`src/rtl/lab3_mem_refill_arbiter_pkg.sv`:
```
// Shared memory message types for the 16B refill path, plus a tiny
// line-trace helper encoding FSM state and granted requester as two ASCII chars.
package lab3_mem_refill_arbiter_pkg;

   typedef struct packed {
      logic [2:0]   mtype;
      logic [7:0]   opaque;
      logic [31:0]  addr;
      logic [3:0]   len;
      logic [127:0] data;
   } mem_req_16B_t;

   typedef struct packed {
      logic [2:0]   mtype;
      logic [7:0]   opaque;
      logic [1:0]   test;
      logic [3:0]   len;
      logic [127:0] data;
   } mem_resp_16B_t;

   // "I0", "S1", "W0" ... for waveform/trace viewers
   function automatic logic [15:0] line_trace(input logic [1:0] st, input logic grant);
      logic [15:0] t;
      t[15:8] = (st == 2'd0) ? 8'h49 : (st == 2'd1) ? 8'h53 : 8'h57;
      t[7:0]  = grant ? 8'h31 : 8'h30;
      return t;
   endfunction

endpackage

```
`src/rtl/lab3_mem_rr_arb2.sv`:
```
// Two-way arbiter: combinational winner select with a priority pointer register
// that the owner advances when a transaction completes.
module lab3_mem_rr_arb2 #(
   parameter bit p_rr = 1'b1
) (
   input  logic clk,
   input  logic reset,
   input  logic req0_val,
   input  logic req1_val,
   input  logic ptr_upd,
   input  logic last_grant,
   output logic winner
);

   logic ptr;

   // Pointer moves to the requester that was not just served.
   always_ff @(posedge clk or negedge reset) begin
      if (!reset)       ptr <= 1'b0;
      else if (ptr_upd) ptr <= ~last_grant;
   end

   always_comb begin
      winner = 1'b0;
      if (req0_val && req1_val) winner = p_rr ? ptr : 1'b0;
      else if (req1_val)        winner = 1'b1;
   end

endmodule

```
`src/rtl/lab3_mem_refill_arbiter.sv`:
```
// Shares one 16B memory port between two blocking caches with a single
// outstanding transaction; request and response paths add no latency.
module lab3_mem_refill_arbiter
   import lab3_mem_refill_arbiter_pkg::*;
#(
   parameter bit p_rr = 1'b1
) (
   input  logic          clk,
   input  logic          reset,
   input  mem_req_16B_t  req0_msg,
   input  logic          req0_val,
   output logic          req0_rdy,
   input  mem_req_16B_t  req1_msg,
   input  logic          req1_val,
   output logic          req1_rdy,
   output mem_resp_16B_t resp0_msg,
   output logic          resp0_val,
   input  logic          resp0_rdy,
   output mem_resp_16B_t resp1_msg,
   output logic          resp1_val,
   input  logic          resp1_rdy,
   output mem_req_16B_t  memreq_msg,
   output logic          memreq_val,
   input  logic          memreq_rdy,
   input  mem_resp_16B_t memresp_msg,
   input  logic          memresp_val,
   output logic          memresp_rdy,
   output logic [15:0]   grant_cnt0,
   output logic [15:0]   grant_cnt1
);

   typedef enum logic [1:0] {IDLE = 2'd0, SEND = 2'd1, WAIT = 2'd2} state_t;

   state_t state, state_nxt;
   logic   grant_reg, grant_nxt;
   logic   winner, sel, active;
   logic   memreq_fire, memresp_fire;

   function automatic logic [15:0] sat_inc(input logic [15:0] v);
      return (v == 16'hFFFF) ? v : v + 16'd1;
   endfunction

   lab3_mem_rr_arb2 #(.p_rr(p_rr)) u_arb (
      .clk        (clk),
      .reset      (reset),
      .req0_val   (req0_val),
      .req1_val   (req1_val),
      .ptr_upd    (memresp_fire),
      .last_grant (grant_reg),
      .winner     (winner)
   );

   // Handshake outputs stay quiet until the first edge after reset release.
   always_ff @(posedge clk or negedge reset) begin
      if (!reset) begin
         state      <= IDLE;
         grant_reg  <= 1'b0;
         active     <= 1'b0;
         grant_cnt0 <= 16'd0;
         grant_cnt1 <= 16'd0;
      end else begin
         state     <= state_nxt;
         grant_reg <= grant_nxt;
         active    <= 1'b1;
         if (memreq_fire && !sel) grant_cnt0 <= sat_inc(grant_cnt0);
         if (memreq_fire &&  sel) grant_cnt1 <= sat_inc(grant_cnt1);
      end
   end

   always_comb begin
      state_nxt   = state;
      grant_nxt   = grant_reg;
      sel         = grant_reg;
      memreq_val  = 1'b0;
      req0_rdy    = 1'b0;
      req1_rdy    = 1'b0;
      resp0_val   = 1'b0;
      resp1_val   = 1'b0;
      memresp_rdy = 1'b0;
      unique case (state)
         IDLE: begin
            sel        = winner;
            memreq_val = req0_val | req1_val;
            if (memreq_val) begin
               grant_nxt = winner;
               state_nxt = memreq_rdy ? WAIT : SEND;
            end
         end
         SEND: begin
            memreq_val = grant_reg ? req1_val : req0_val;
            if (memreq_val && memreq_rdy) state_nxt = WAIT;
         end
         WAIT: begin
            resp0_val   = memresp_val & ~grant_reg;
            resp1_val   = memresp_val &  grant_reg;
            memresp_rdy = grant_reg ? resp1_rdy : resp0_rdy;
            if (memresp_val && memresp_rdy) state_nxt = IDLE;
         end
         default: state_nxt = IDLE;
      endcase
      if (state != WAIT) begin
         req0_rdy = ~sel & memreq_rdy;
         req1_rdy =  sel & memreq_rdy;
      end
      if (!active) begin
         memreq_val  = 1'b0;
         req0_rdy    = 1'b0;
         req1_rdy    = 1'b0;
         resp0_val   = 1'b0;
         resp1_val   = 1'b0;
         memresp_rdy = 1'b0;
      end
   end

   assign memreq_msg   = sel ? req1_msg : req0_msg;
   assign resp0_msg    = memresp_msg;
   assign resp1_msg    = memresp_msg;
   assign memreq_fire  = memreq_val & memreq_rdy;
   assign memresp_fire = memresp_val & memresp_rdy;

endmodule

```
`config.mk`:
```
export PLATFORM = ihp-sg13g2
export DESIGN_NAME = lab3_mem_refill_arbiter
export DESIGN_NICKNAME = d
export VERILOG_FILES = /design/src/rtl/lab3_mem_refill_arbiter_pkg.sv /design/src/rtl/lab3_mem_rr_arb2.sv /design/src/rtl/lab3_mem_refill_arbiter.sv
export SDC_FILE = /design/constraint.sdc
export NUM_CORES = 1
export LEC_CHECK = 0
export ABC_CLOCK_PERIOD_IN_PS = 1310
export BUFFER_PORTS_ARGS = -buffer_cell sg13g2_buf_4
export CAP_MARGIN = 20
export CELL_PAD_IN_SITES_DETAIL_PLACEMENT = 1
export CELL_PAD_IN_SITES_GLOBAL_PLACEMENT = 1
export CORE_AREA = 18 18 330 333
export CTS_CLUSTER_DIAMETER = 150
export DETAILED_ROUTE_END_ITERATION = 8
export DIE_AREA = 0 0 348 351
export PLACE_DENSITY_LB_ADDON = 0.1
export SLEW_MARGIN = 0
export SYNTH_ARGS = -nofsm -noshare
export SYNTH_HDL_FRONTEND = slang
export SYNTH_SLANG_ARGS = --single-unit
```
`constraint.sdc`:
```
create_clock -name clk -period 1.31 [get_ports clk]
set_input_delay 0.1965 -clock clk [delete_from_list [all_inputs] [get_ports clk]]
set_output_delay 0.1965 -clock clk [all_outputs]
set_load 0.01 [all_outputs]
```
==> results_dict.tcl, run 1 <==
set metrics [dict create \
    min_period_ns 1.43 \
    end_kind "output pin" \
    final_nets 1562 \
    max-clock-path-buffers 2 \
    fmax_mhz 699 \
    drtIter0Drc 249 \
    drc 0 \
    ys_warn_count 1 \
    design.die.area_um2 122000 \
    cellPowerDensity_nw_per_um2 808 \
    worst_setup_path_start_kind "register" \
    cts_tree "built" \
    rrSetupSlack_ns -0.03 \
    switching_share_pct 31.3 \
    status "complete, but fails checks" \
    syn_nets 1187 \
    cts_root_buf "buf_16" \
    fanout_violations 0 \
    gp_congestion 0.690 \
    path_max_fanout 8 \
    fillers 7300 \
    path_class "register to output pin" \
    antenna_cells 0 \
    ant_nets 0 \
    finalClockSkew_ns 0.00858 \
    floorplan.initialDensity_pct 9.24 \
    power_frac_comb_pct 76.9 \
    via_per_inst 5.26 \
    crit_buf_inv 5 \
    drive_gt1_share_pct 62.4 \
    hp-class "primary input to async pin" \
    clkTransAtPathRegs_ns 0.02 \
    cp_top_family "buffers and inverters" \
    rr_worst_depth 8 \
    drt_first_pass_iters 4 \
    reg.largest.list "grant_cnt0 x16, grant_cnt1 x16, state x2" \
    finalSetupViolCount 161 \
    htree_levels 3 \
    tightestPinTransition_ns 0.250 \
    grt.total_usage_pct 7.16 \
    synthToLayoutAreaGrowth_pct 93.0 \
    rows 83 \
    ys_seq_area_share_pct 20.1 \
    antenna_found_initial 0 \
    critPathRequiredTime_ns 1.11 \
    pwr-share-clk_pct 10.2 \
    final_common_cell "buf_4" \
    power_frac_seq_pct 13.0 \
    finalHoldViolCount 0 \
    numCtsBuffers 9 \
    syn_area_um2 9030 \
    leakagePower_uw 5.14 \
    rsz0062_at_grt "yes" \
    core_um2 97700 \
    synth.distinct_cells 31 \
    fin_crit_sh_pct 109 \
    rr_startpoint "state[1]" \
    dieHeight_um 351 \
    slew_viol_final 0 \
    slew_headroom_pct 90.0 \
    avgSynthCellArea_um2 13.2 \
    clock-sinks 37 \
    synth_seq_cells 37 \
    utilization_pct 17.8 \
    overflow 0 \
    clk_latency_ns 0.17 \
    pin_count 1006 \
    cts_hold_buf 0 \
    dp_hpwl_um 65200 \
    die_x_um 348 \
    violations "setup timing" \
    p_switching_uw 4410 \
    final.setup.worst_slack_ns -0.121 \
    max_cap_violations 0 \
    finalPower_uw 14100 \
    grt_pass1_wl_um 85600 \
    port_buffers 570 \
    max_stage_delay_ns 0.19 \
    taps 0 \
    mostFrequentLayoutCells "buf_4 (536), mux2_1 (182), buf_8 (68)" \
    grt_pass1_vias 6707 \
    cp_data_arrival_time_ns 1.23 \
    cp_slowest_cell "dfrbpq_2" \
    wl_per_cell_um 65.4 \
    wl_um 69300 \
    timing.rr.end "grant_cnt1[14]" \
    critical_path.cell_chain "o21ai_1 > nand2_2 > buf_4 > buf_8 > buf_16 > buf_8 > mux2_1 > buf_4" \
    syn_inst 684 \
    p_int_uw 9660 \
    dr_total_vias 5576 \
    ir_drop_uv 15600 \
    grt_max_degree 9 \
]
cells in the mapped netlist:
master	number	area share (%)
and3_1	3	0.42
xnor2_1	17	2.7
buf_2	16	1.6
xor2_1	4	0.64
nor2b_1	1	0.10
buf_1	292	23
or3_1	1	0.14
nand2_1	21	1.7
nor2_2	2	0.24
and2_1	9	0.90
nor3_2	1	0.18
or2_1	2	0.20
and4_1	1	0.16
nor3_1	8	0.80
dfrbpq_1	37	20
nor4_1	4	0.48
nand4_1	15	1.8
a21o_1	3	0.42
nand3_1	13	1.3
inv_1	11	0.66
nand3b_1	1	0.14
buf_8	4	1.0
nand2b_1	3	0.30
nor2_1	11	0.88
a21oi_1	3	0.30
o21ai_1	6	0.60
buf_4	7	1.1
tiehi	1	0.080
a22oi_1	1	0.12
a221oi_1	1	0.16
mux2_1	185	37
metrics by stage:
stage	TNS (ns)	std cells	setup WS [ns]	area, um^2	hold WS [ns]
detailed placement	-1.44	1030	-0.0888	15900	0.297
global placement	-2.90	1030	-0.0885	15900	0.296
floorplan	0	684	0.0754	9030	0.278
global route	-26.10	1060	-0.205	17400	0.242
finish	-9.79	1060	-0.121	17400	0.247
CTS	-17.57	1056	-0.158	17100	0.245
logic make-up after synthesis:
group	after synthesis	synth area share [%]
multiplexers	185	37.2
flip-flops	37	20.1
AND/OR/NAND/NOR	96	9.77
buffers and inverters	330	27.9
XOR/XNOR	21	3.38
AO/OA/AOI/OAI	14	1.61
other	1	0.0804
power by group through the flow:
stage | clock [uW] | combinational [uW] | sequential, uW
floorplan | 0 | 4350 | 1860
global placement | 0 | 9590 | 1840
detailed placement | 0 | 9450 | 1840
CTS | 1460 | 10700 | 1830
global route | 1510 | 11400 | 1840
finish | 1430 | 10800 | 1830
worst max-delay path by stage:
stage | start | endpoint | cells after the start
2_1_floorplan | state[0] | memreq_msg[106] | 8
3_3_place_gp | req0_val | grant_cnt0[14] | 9
3_5_place_dp | req0_val | grant_cnt0[9] | 8
4_1_cts | state[1] | memreq_msg[143] | 8
5_1_grt | state[0] | memreq_msg[141] | 8
6_report | state[0] | memreq_msg[3] | 8
cell type report:
cell class              instances  area, um^2  area share [%]
repair buffers                683       10300            59.3
inverters                      11        59.9           0.344
multi-input cells             316        4790            27.5
clock buffers                   9         408            2.34
tie cells                       1        7.26          0.0417
clock inverters                 3        16.3          0.0937
flip-flops and latches         37        1820            10.4
routing by layer:
metal / wire length, um / vias to the layer above / GRT usage, %
Metal1: - / 2788 / -
Metal2: 26200 / 2689 / 12.5
Metal4: 1300 / 18 / 0.269
Metal5: 1360 / - / 0.497
Metal3: 40400 / 81 / 15.0
timing repair:
action	CTS	global route
setup endpoints to repair	177	210
resized for setup	83	25
setup buffers	15	13
hold endpoints to repair	0	0
pin swaps	12	14
cloned	0	0
Note: power is estimated with default switching activity, not from simulation.
==> run 2, diff against run 1 <==
--- a/config.mk
+++ b/config.mk
@@ -13,2 +13,3 @@
 export CORE_AREA = 18 18 330 333
+export CTS_BUF_LIST = sg13g2_buf_4
 export CTS_CLUSTER_DIAMETER = 150
@@ -16,2 +17,3 @@
 export DIE_AREA = 0 0 348 351
+export MAX_ROUTING_LAYER = Metal4
 export PLACE_DENSITY_LB_ADDON = 0.1
--- a/constraint.sdc
+++ b/constraint.sdc
@@ -3,2 +3,2 @@
 set_output_delay 0.1965 -clock clk [all_outputs]
-set_load 0.01 [all_outputs]
+set_load 0.1 [all_outputs]
==> results_dict.tcl, run 2 (synthesis gave the netlist of run 1 again) <==
set metrics [dict create \
    fanout_violations 0 \
    drc 0 \
    rsz0062_at_grt "yes" \
    fillers 7151 \
    synthToLayoutAreaGrowth_pct 114 \
    floorplan.initialDensity_pct 9.24 \
    port_buffers 570 \
    die_x_um 348 \
    gp_congestion 0.788 \
    path_class "register to output pin" \
    slew_headroom_pct 90.1 \
    via_per_inst 5.42 \
    tightestPinTransition_ns 0.248 \
    max_cap_violations 0 \
    drt_first_pass_iters 5 \
    finalClockSkew_ns 0.0101 \
    seq_area_um2 1860 \
    fin_cells 1076 \
    dieHeight_um 351 \
    multi_input_area_um2 5110 \
    drtIter0Drc 232 \
    rr_startpoint "state[1]" \
    leakagePower_uw 5.09 \
    path_max_fanout 8 \
    mostFrequentLayoutCells "buf_4 (434), mux2_2 (168), buf_8 (156)" \
    slew_viol_final 0 \
    numCtsBuffers 9 \
    cts_hold_buf 0 \
    final_nets 1574 \
    final.setup.worst_slack_ns -0.297 \
    ir_drop_uv 17500 \
    wl_per_cell_um 63.6 \
    crit_top_cell "buf_16" \
    final_common_cell "buf_4" \
    fin_crit_sh_pct 123 \
    hold-worst-slack_ns 0.186 \
    ant_nets 0 \
    cp_top_family "buffers and inverters" \
    crit_buf_inv 6 \
    drive_gt1_share_pct 80.1 \
    hp-class "primary input to async pin" \
    finalHoldViolCount 0 \
    grt_max_degree 9 \
    cts_root_buf "buf_4" \
    design.die.area_um2 122000 \
    status "complete, but fails checks" \
    clock-sinks 37 \
    min_period_ns 1.61 \
    grt.total_usage_pct 9.62 \
    dpl.cell_count 1022 \
    cp_data_arrival_time_ns 1.41 \
    clkTransAtPathRegs_ns 0.05 \
    critical_path.cell_chain "buf_1 > nor2_2 > nand3_1 > nand2_2 > buf_8 > buf_16 > buf_4 > buf_16 > mux2_2 > buf_16" \
    wl_um 68400 \
    violations "setup timing" \
    clk_latency_ns 0.24 \
    end_kind "output pin" \
    cellPowerDensity_nw_per_um2 1220 \
    max_stage_delay_ns 0.20 \
    dr_total_vias 5835 \
    grt_pass1_vias 6669 \
    timing.rr.end "grant_cnt0[3]" \
    fin_setup_tns_ns -45.57 \
    htree_levels 3 \
    fmax_mhz 622 \
    antenna_cells 0 \
    rr_worst_depth 9 \
    cp_slowest_cell "mux2_2" \
    worst_setup_path_start_kind "register" \
    pin_count 1006 \
    rrSetupSlack_ns -0.07 \
    critPathRequiredTime_ns 1.11 \
    grt_pass1_wl_um 84700 \
    reg.largest.list "grant_cnt0 x16, grant_cnt1 x16, state x2" \
    max-clock-path-buffers 2 \
    overflow 0 \
    taps 0 \
    rows 83 \
    finalSetupViolCount 198 \
    antenna_found_initial 0 \
    core_um2 97700 \
    dp_hpwl_um 64000 \
    cts_tree "built" \
    finalPower_uw 23600 \
]
[run 2: what timing repair did]
item,4_1_cts,5_1_grt
resized for setup,230,43
setup buffers,24,31
setup endpoints to repair,187,214
pin swaps,11,15
gates cloned,0,0
[run 2: report_power, final]
group          total, uW  switching (uW)  internal, uW
sequential          1870             105          1770
combinational      21200           11500          9680
clock                605             331           269
[run 2: worst max path at each step]
stage,to,slack (ns),startpoint,cells past startpoint
2_1_floorplan,req0_rdy,-0.09,state[1],7
3_3_place_gp,memreq_msg[78],-0.24,state[1],8
3_5_place_dp,memreq_msg[78],-0.44,req0_val,10
4_1_cts,memreq_msg[72],-0.35,state[1],9
5_1_grt,memreq_msg[146],-0.44,state[1],10
6_report,memreq_msg[57],-0.30,state[1],10
[run 2: final cells by class]
class	count	share of cell area (%)
clock buffer	9	0.675
clock inverter	7	0.197
inverter	11	0.309
multi-input combinational	316	26.4
sequential	37	9.61
tie	1	0.0375
timing repair buffer	695	62.8
[run 2: worst reg2reg max path: stages (launching register included)]
cell and delay, ns:
dfrbpq_2 0.19, buf_1 0.07, o21ai_1 0.16, buf_1 0.11, buf_2 0.07, nand4_1 0.14, buf_4 0.15, buf_1 0.09
nor4_2 0.15, xor2_1 0.12
[run 2: stage by stage]
stage / instance area [um^2] / setup slack (ns) / util [%]
after floorplan: 9480 / -0.0908 / -
after global placement: 16300 / -0.237 / 16.7
after detailed placement: 16300 / -0.443 / 16.7
after CTS: 18900 / -0.350 / 19.3
after global routing: 19400 / -0.441 / 19.8
final: 19400 / -0.297 / 19.8
[run 2: per-layer routing]
layer   routed length (um)  share of wire, %  vias to the layer above  GRT usage, %
Metal2               30900                45                     2893          14.2
Metal4                1550               2.3                        0         0.502
Metal5                   0                 0                        -             -
Metal1                   -                 -                     2813             -
Metal3               36000                53                      129          13.2
